===== src/rtl/lfsr_prng_gen.sv =====
// lfsr_prng_gen: LFSR random generator (Fibonacci/Galois) with serial seed load and req/valid/ready output.
// Define LFSR_WRAP_DET_EN to add the o_wrap period-complete pulse.
module lfsr_prng_gen #(
    parameter int WIDTH = 8,
    parameter int MODE = 0,
    parameter logic [WIDTH-1:0] TAPS = WIDTH'(8'hB8),
    parameter logic [WIDTH-1:0] GPOLY = WIDTH'(8'h1D)
) (
    input  logic             clk,
    input  logic             rst,
    input  logic [WIDTH-1:0] i_seed,
    input  logic             i_load,
    input  logic             i_en,
    input  logic             i_req,
    input  logic             i_ready,
    output logic [WIDTH-1:0] o_rand,
    output logic             o_valid,
    output logic             o_busy,
    output logic             o_run,
`ifdef LFSR_WRAP_DET_EN
    output logic             o_wrap,
`endif
    output logic             o_seed_fix
);
    localparam int CW = $clog2(WIDTH);
    localparam logic [CW-1:0] LAST = CW'(WIDTH - 1);
    typedef enum logic [1:0] {IDLE, LOAD, RUN} state_t;
    state_t state, state_nx;
    logic [WIDTH-1:0] lfsr, shadow, step_nx;
    logic [CW-1:0] cnt;
    logic load_go, cap;
    always_comb begin
        load_go = i_load && state != LOAD;
        cap = state == RUN && i_req && !i_load && (!o_valid || i_ready);
        step_nx = (MODE == 1) ? ({lfsr[WIDTH-2:0], 1'b0} ^ ({WIDTH{lfsr[WIDTH-1]}} & GPOLY))
                              : {lfsr[WIDTH-2:0], ^(lfsr & TAPS)};
        state_nx = load_go ? LOAD : (state == LOAD && cnt == LAST) ? RUN : state;
    end
    assign o_busy = state == LOAD;
    assign o_run = state == RUN;
    always_ff @(posedge clk or posedge rst) begin
        if (rst) begin
            state <= IDLE;
            lfsr <= '0;
            shadow <= '0;
            cnt <= '0;
            o_rand <= '0;
            o_valid <= 1'b0;
            o_seed_fix <= 1'b0;
`ifdef LFSR_WRAP_DET_EN
            o_wrap <= 1'b0;
`endif
        end else begin
            state <= state_nx;
            if (load_go) begin
                // an all-zero seed would lock the LFSR, so substitute 1
                shadow <= (i_seed == '0) ? WIDTH'(1) : i_seed;
                o_seed_fix <= i_seed == '0;
                cnt <= '0;
            end else if (state == LOAD) begin
                lfsr <= {lfsr[WIDTH-2:0], shadow[LAST-cnt]};
                cnt <= cnt + 1'b1;
            end else if (state == RUN && i_en) begin
                lfsr <= step_nx;
            end
            if (cap) begin
                o_rand <= lfsr;
                o_valid <= 1'b1;
            end else if (load_go || (o_valid && i_ready)) begin
                o_valid <= 1'b0;
            end
`ifdef LFSR_WRAP_DET_EN
            o_wrap <= state == RUN && i_en && !i_load && step_nx == shadow;
`endif
        end
    end
endmodule


===== config.mk =====
export PLATFORM = ihp-sg13g2
export DESIGN_NAME = lfsr_prng_gen
export DESIGN_NICKNAME = d
export VERILOG_FILES = /design/src/rtl/lfsr_prng_gen.sv
export SDC_FILE = /design/constraint.sdc
export NUM_CORES = 1
export LEC_CHECK = 0
export ABC_AREA = 1
export BUFFER_PORTS_ARGS = -buffer_cell sg13g2_buf_2
export CELL_PAD_IN_SITES_DETAIL_PLACEMENT = 1
export CELL_PAD_IN_SITES_GLOBAL_PLACEMENT = 1
export CORE_MARGIN = 22
export CORE_UTILIZATION = 25
export CTS_CLUSTER_SIZE = 5
export DETAILED_ROUTE_END_ITERATION = 12
export MAX_ROUTING_LAYER = Metal4
export PLACE_DENSITY = 0.58
export SYNTH_ARGS = -nofsm -noshare
export SYNTH_HDL_FRONTEND = slang
export SYNTH_SLANG_ARGS = --single-unit

===== constraint.sdc =====
create_clock -name clk -period 0.95 [get_ports clk]
set_input_delay 0.095 -clock clk [delete_from_list [all_inputs] [get_ports clk]]
set_output_delay 0.095 -clock clk [all_outputs]
set_load 0.02 [all_outputs]

* Yosys cells after proc, flatten, opt, wreduce, memory -nomap -nowiden
Index checks and enable logic that the tools add are counted.
** Storage, ports and cells
- Register bits after elaboration :: 31
- Input port bits :: 14
- Output and inout port bits :: 12
- Word-level logic and storage cells :: 44
** Operators by class
- Add/subtract/negate cells :: 2
- Order comparisons :: 1
- Equal/unequal tests :: 4
- Mux-type cells :: 11
- Bitwise operators :: 1
- Reduce and logical (&&, ||, !) cells :: 18
** Operators by type and width (number)
- $mux W8 :: 3
- $logic_not A8 Y1 :: 1
- $reduce_bool A2 Y1 :: 4
- $reduce_xor A8 Y1 :: 1
- $logic_and A1 B1 Y1 :: 7
- $mux W3 :: 2
- $lt A3 B4 Y1 const B :: 1
- $mux W2 :: 2
- $add A3 B1 Y3 const B :: 1
- $bmux W1 S3 :: 1
- $eq A3 B3 Y1 const B :: 1
- $mux W1 :: 3
- $sub A3 B3 Y3 const A :: 1
- $eq A2 B1 Y1 const B :: 1
- $eq A2 B2 Y1 const B :: 1
- $logic_not A1 Y1 :: 2
- $logic_or A1 B1 Y1 :: 2
- $ne A2 B1 Y1 const B :: 1
- $reduce_and A2 Y1 :: 1
- $not A1 Y1 :: 1

* Logic depth before layout (Yosys ltp)
Gate-level depths: netlist of the first run.
- Word-level depth :: 5
- Mapped depth :: 8
- Mapped depth without buffers :: 8

* Least setup slack after synthesis of the first run
Ideal clock, no wire load.
- Path type :: register -> register
- Start point :: register state[0]
- End point :: register shadow[5]
- Library setup time :: 0.122 ns
- Arrival time :: 0.655 ns
- Data required time :: 0.828 ns
- Setup slack :: 0.173 ns
- Stages on the path, launching flop included :: 5
- Buffers on the path :: 1
- Clock period less this slack :: 0.777 ns
- Cell sequence :: dfrbpq_1 > nand2_2 > nand2_2 > buf_8 > mux2_1
** Between the ends
- Cells in the longest elaborated chain, start to end :: 2
** Ends and longest elaborated chain
- from (decl) :: line 28 : state_t state, state_nx;
- from (signal assigned) :: line 54 : state <= state_nx;
- $ne A2 B1 Y1 :: line 33 : load_go = i_load && state != LOAD;
- $logic_and A1 B1 Y1 :: line 33
- to (signal assigned) :: line 57 : shadow <= (i_seed == '0) ? WIDTH'(1) : i_seed;
- to (decl) :: line 29 : logic [WIDTH-1:0] lfsr, shadow, step_nx;
Every way passes these cells.
A chain may end at the register's enable or synchronous reset.

* Final worst setup path of the first run
- Start point :: register state[0]
- End point :: register lfsr[1]
** Between the ends
- Cells in the longest elaborated chain, start to end :: 4
- Elaborated cells on any way between the ends :: 9
- Those cells by class :: eq/ne: 3; mux: 1; bitwise: 1; reduce/logical: 4
** Ends and longest elaborated chain
- $eq A2 B2 Y1 / $ne A2 B1 Y1 (equally long branches) :: line 63, 33
- $logic_and A1 B1 Y1, on equally long branches :: line 63, 33
- $reduce_bool A2 Y1 (no line) / $not A1 Y1 (equally long branches)
- $reduce_and A2 Y1 (no line)
- to (signal assigned) :: line 61 : lfsr <= {lfsr[WIDTH-2:0], shadow[LAST-cnt]};
- to (signal assigned) :: line 64 : lfsr <= step_nx;
- to (decl) :: line 29
Several ways; a longest one is shown, not always the timed one.

==> qor.csv, run 1 <==
metric,value,unit
status,finished clean,
via_per_inst,5.45,
place_congestion,0.598,
period_needed,0.877,ns
p_leak,432,nW
fmax,1.14,GHz
r2r-start,state[0],
yosysTopAreaCellShare,57.9,%
fin_crit_sh,92.4,%
synth_fp_nets,170,
instances_no_fill,199,
die_area,0.0214,mm2
post-cts-setup-buffers,0,
start_util,26.1,%
n_antenna_cell,0,
cts_max_path_buffers,2,
htreeDepth,3,
wl_per_cell,22.8,um
critPathMaxStageDelay,0.21,ns
ys_ff_latch,31,
cap_violations,0,
drv_fanout,0,
post_synth_instance_area,0.00262,mm2
clock-skew-final,0.00525,ns
r2r_cells,6,
drt_iter0_markers,23,
wl_metal2,2.41,mm
setup_violations,0,
yosys.area.top_type,dfrbpq_1,
synth_area_leaders,"dfrbpq_1 (58%), nand2_1 (9.4%), o21ai_1 (6.2%), inv_1 (4.2%), nor2_1 (3.3%)",
placed_area,0.00288,mm2
clkLatencyLatePin,0.22,ns
crit_start,state[0],
cts_root_buf,buf_4,
cp.required,1.04,ns
worstPathArrival,0.96,ns
finalHoldViolCount,0,
hold_buffers,0,
synth_cells,156,
rows,26,
final_area,0.00302,mm2
dp_slack,0.0833,ns
synth_cell_types,22,
slowest_stage,dfrbpq_1,
grt_pass1_vias,1288,
grt_pass1_wl,7.47,mm
maxSlewHeadroom,91.1,%
r2r-end,lfsr[1],
layout-drive-gt1-share,25.1,%
setup_tns,0,ns
hp-start,i_seed[4],
rsz0062_at_grt,yes,
crit_chain,"nor3_2, nand2_1, nand2_2, buf_2, nand2_1, o21ai_1",
drc_errors,0,
fin_nets,214,
postCtsResizedCells,0,
path_class,reg2reg,
nFillCells,747,
antenna_found_initial,0,
clock_sinks,31,
slew_viol_final,0,
metal4WireLength,18,um
grt_util_all_layers,4.55,%
worst_slew_pin_slew,0.223,ns
die_x,146,um
total_power,4.69,mW
design.portCount,26,
cts_inserted_buffers,9,
core,0.0100,mm2
grt.overflow.total,0,
start_kind,flip-flop,
worstSetupEndpointType,flip-flop,
cts_tree,done,
grt_start_max_net_pins,9,
wirelength,4.53,mm
worstSetupEndpoint,lfsr[1],
ant_nets,0,
yosysWarnings,1,
n_tap_cell,0,
die_y,146,um
dr.max_layer_used,Metal4,
cpMostUsedCell,nand2_1,
vdd_drop_max,0.00819,V
cp_max_fo,8,
place_inst,189,
port-buffer-count,25,
ys_seq_area_share,57.9,%
num_vias,1085,
dr.pass1.iters,3,
area_growth,15.2,%
syn_area_per_cell,16.8,um2
metal3_length,2.11,mm
power_density,1550,mW/mm2
rrSetupSlack,0.07,ns
hpwl,3.60,mm
clk_pin_slew,0.04,ns
fin_ws,0.0726,ns
min_path_type,in2reg,
-- worst min-delay path by stage --
stage	slack, ns	cells after the start	endpoint
after floorplan	0.21	2	shadow[2]
after global placement	0.27	2	lfsr[3]
after detailed placement	0.28	2	lfsr[3]
after CTS	0.05	3	shadow[4]
after global routing	0.05	2	shadow[5]
final	0.07	3	shadow[4]
-- area by class of cell --
| class | count | area, um2 | area share [%] |
|---|---|---|---|
| repair buffers | 37 | 348 | 11.5 |
| clock buffers | 9 | 131 | 4.32 |
| flip-flops and latches | 31 | 1520 | 50.3 |
| inverters | 22 | 131 | 4.32 |
| clock inverters | 1 | 5.44 | 0.180 |
| multi-input cells | 99 | 887 | 29.4 |
-- flip-flops by register name (all words and copies together), names as in the netlist --
register and cells:
o_rand 8, lfsr 8, state 2, o_seed_fix 1
o_valid 1, shadow 8, cnt 3
-- cells in the mapped netlist --
cell / instances
nor2_2: 1
xor2_1: 1
a21oi_2: 1
nand2b_1: 4
inv_4: 2
nor4_1: 1
buf_8: 3
mux2_1: 4
inv_1: 20
nand2_2: 3
nor2_1: 12
nor3_1: 1
xnor2_1: 1
dfrbpq_1: 31
buf_4: 1
a21oi_1: 7
nand3_1: 6
a21o_1: 1
nor2b_1: 3
nand2_1: 34
nor3_2: 1
o21ai_1: 18
-- where the power goes --
| group | internal (mW) | switching (mW) |
|---|---|---|
| sequential | 2.53 | 0.202 |
| combinational | 0.553 | 0.755 |
| clock | 0.348 | 0.304 |
| total | 3.43 | 1.26 |
-- logic make-up after synthesis --
group | synth area share [%]
AO/OA/AOI/OAI | 9.69
XOR/XNOR | 1.11
buffers and inverters | 8.24
flip-flops | 57.9
multiplexers | 2.77
AND/OR/NAND/NOR | 20.3
-- critical path: cells and delay by family, from the launching register on --
kind | cells | cell delay (ns)
AND/OR/NAND/NOR | 4 | 0.35
flip-flops | 1 | 0.21
buffers and inverters | 1 | 0.12
AO/OA/AOI/OAI | 1 | 0.05
-- layout by cell type (no fill, tap or decap), drive strengths merged --
cell type,count
inv,23
buf,46
nor2,13
a21o,1
dfrbpq,31
nand3,6
xnor2,1
nor2b,3
nand2,37
nor4,1
a21oi,8
mux2,4
nand2b,4
nor3,2
o21ai,18
xor2,1
-- metal layers --
layer   global-route usage [%]  vias up
Metal5                       -        -
Metal2                    8.07      476
Metal3                    5.33        2
Metal4                       0        0
Metal1                       -      607
-- stage by stage --
step | utilization, % | hold slack (ns)
2_1_floorplan | - | 0.209
3_3_place_gp | 28.7 | 0.275
3_5_place_dp | 28.7 | 0.280
4_1_cts | 30.1 | 0.0545
5_1_grt | 30.1 | 0.0462
6_report | 30.1 | 0.0660
No activity file was read; power rests on OpenSTA's default activity.
==> run 2, diff against run 1 <==
Settings changed: PLACE_DENSITY 0.58 to default, PLACE_DENSITY_LB_ADDON from default to 0.1.
==> qor.csv, run 2 (same netlist as run 1, synthesis figures left out) <==
metric,value,unit,change
num_vias,1098,,+1.2%
cts_root_buf,buf_4,,
grt_util_all_layers,4.91,%,+0.36 points
pwr-share-clk,13.8,%,about the same
start_kind,flip-flop,,
hpwl,3.91,mm,+8.6%
grt_pass1_vias,1270,,-1.4%
rows,26,,unchanged
placed_area,0.00288,mm2,unchanged
fmax,1.14,GHz,-0.23%
final_area,0.00308,mm2,+1.9%
multi_input_area,891,um2,+0.41%
drv_fanout,0,,unchanged
metal3_length,2.50,mm,+19%
min_path_type,in2reg,,
rsz0062_at_grt,yes,,
port-buffer-count,25,,unchanged
cp.required,1.06,ns,+0.02 ns
cts_max_path_buffers,2,,unchanged
vdd_drop_max,0.00653,V,-20%
maxSlewHeadroom,91.9,%,+0.81 points
cts_inserted_buffers,9,,unchanged
r2r_cells,6,,unchanged
grt_start_max_net_pins,9,,unchanged
wl_metal2,2.40,mm,-0.33%
antenna_found_initial,0,,unchanged
via_per_inst,5.30,,-2.7%
worstHoldPathCells,3,,unchanged
period_needed,0.879,ns,+0.00199 ns
clock_sinks,31,,unchanged
worstSetupEndpointType,flip-flop,,
die_x,146,um,unchanged
reg_top3,"lfsr: 8 flops, o_rand: 8 flops, shadow: 8 flops",,
drc_errors,0,,unchanged
final_common_cell,nand2_1,,
die_area,0.0214,mm2,unchanged
power_density,1540,mW/mm2,-0.62%
final_cell_mix,"nand2_1 (33), dfrbpq_1 (30), buf_2 (27)",,
slew_viol_final,0,,unchanged
cp_max_fo,4,,-4
start_util,26.1,%,unchanged
place_congestion,0.626,,+4.7%
core,0.0100,mm2,unchanged
n_tap_cell,0,,unchanged
design.portCount,26,,unchanged
path_buf_inv,3,,+2
status,finished clean,,
path_class,reg2reg,,
dr.max_layer_used,Metal4,,
seq_area,0.00152,mm2,+0.12%
swShare,26.9,%,about the same
worst_slew_pin_slew,0.202,ns,-0.0203 ns
fin_crit_sh,92.6,%,+0.21 points
ant_nets,0,,unchanged
cap_violations,0,,unchanged
p_leak,432,nW,about the same
clk_pin_slew,0.04,ns,about the same
dr.pass1.iters,3,,unchanged
setup_violations,0,,unchanged
seq_power_share,57.6,%,-0.6 points
grt.overflow.total,0,,unchanged
worstPathArrival,0.99,ns,+0.03 ns
critPathTopFamily,simple AND/OR/NAND/NOR gates,,
p_sw,1.28,mW,+1.2%
die_y,146,um,unchanged
clkLatencyLatePin,0.22,ns,about the same
slowest_stage,dfrbpq_2,,
setup_tns,0,ns,unchanged
area_growth,17.4,%,
dp_slack,0.0465,ns,-0.0368 ns
finalHoldViolCount,0,,unchanged
layout-drive-gt1-share,24.2,%,-0.97 points
total_power,4.75,mW,+1.2%
internal_power,3.47,mW,+1.2%
drt_iter0_markers,38,,+65%
wl_per_cell,23.7,um,+4.1%
cp_num_cells,6,,unchanged
clock-skew-final,0.00275,ns,-0.00249 ns
nFillCells,738,,-1.2%
n_antenna_cell,0,,unchanged
crit_chain,"inv_4, nor3_2, nand3_1, buf_4, buf_1, mux2_1",,
cts_tree,done,,
wirelength,4.91,mm,+8.3%
htreeDepth,3,,unchanged
fin_ws,0.0706,ns,-0.00199 ns
grt_pass1_wl,7.89,mm,+5.7%
metal4WireLength,7,um,-61%
critPathMaxStageDelay,0.19,ns,-0.02 ns
power_frac_comb,28.6,%,+0.7 points
fin_nets,222,,+3.7%
-- run 2: changes by cell type in the layout (fill, tap and decap cells not counted), sizes merged --
cell  delta
buf      +8
-- run 2: cell type report --
type / count / share of cell area [%]
Inverter: 22 / 4.30
Sequential cell: 31 / 49.4
Timing Repair Buffer: 45 / 12.9
Multi-Input combinational cell: 99 / 29.0
Clock inverter: 1 / 0.177
Clock buffer: 9 / 4.25
-- run 2: what timing repair did --
| action | 4_1_cts | 5_1_grt |
|---|---|---|
| resized for setup | 0 | 4 |
| endpoints found under the setup margin | 0 | 10 |
| setup buffers | 0 | 6 |
| hold buffers | 0 | 0 |
-- run 2: worst reg2reg max path, stage by stage, from the launching register on --
cell and delay, ns:
dfrbpq_2 0.19, inv_4 0.03, nor3_2 0.12, nand3_1 0.11
buf_4 0.10, buf_1 0.08, mux2_1 0.13
-- run 2: worst paths after layout --
check	end	slack, ns	startpoint
min reg2reg	lfsr[7]	0.29	lfsr[6]
max in group asynchronous	shadow[1]	0.48	rst
min in group asynchronous	shadow[0]	0.20	rst
min	shadow[2]	0.05	i_seed[2]
max reg2reg	o_rand[0]	0.07	state[1]
max	o_rand[0]	0.07	state[1]
-- run 2: power groups by stage --
stage               sequential (mW)  clock (mW)  combinational, mW
floorplan                      2.78           0              0.928
global placement               2.75           0               1.33
detailed placement             2.76           0               1.34
CTS                            2.74       0.685               1.35
global route                   2.79       0.742               1.56
finish                         2.74       0.655               1.36
-- run 2: routing by layer --
layer	track usage (%)	vias to the layer above
Metal5	-	-
Metal4	0	0
Metal3	6.52	4
Metal2	7.68	477
Metal1	-	617
-- run 2: per-stage QoR --
step | util (%) | hold WS (ns) | instances
after floorplan | - | 0.209 | 156
after global placement | 28.7 | 0.276 | 191
after detailed placement | 28.7 | 0.280 | 191
after CTS | 30.1 | 0.0429 | 201
after global routing | 30.6 | 0.0384 | 207
final | 30.6 | 0.0543 | 207
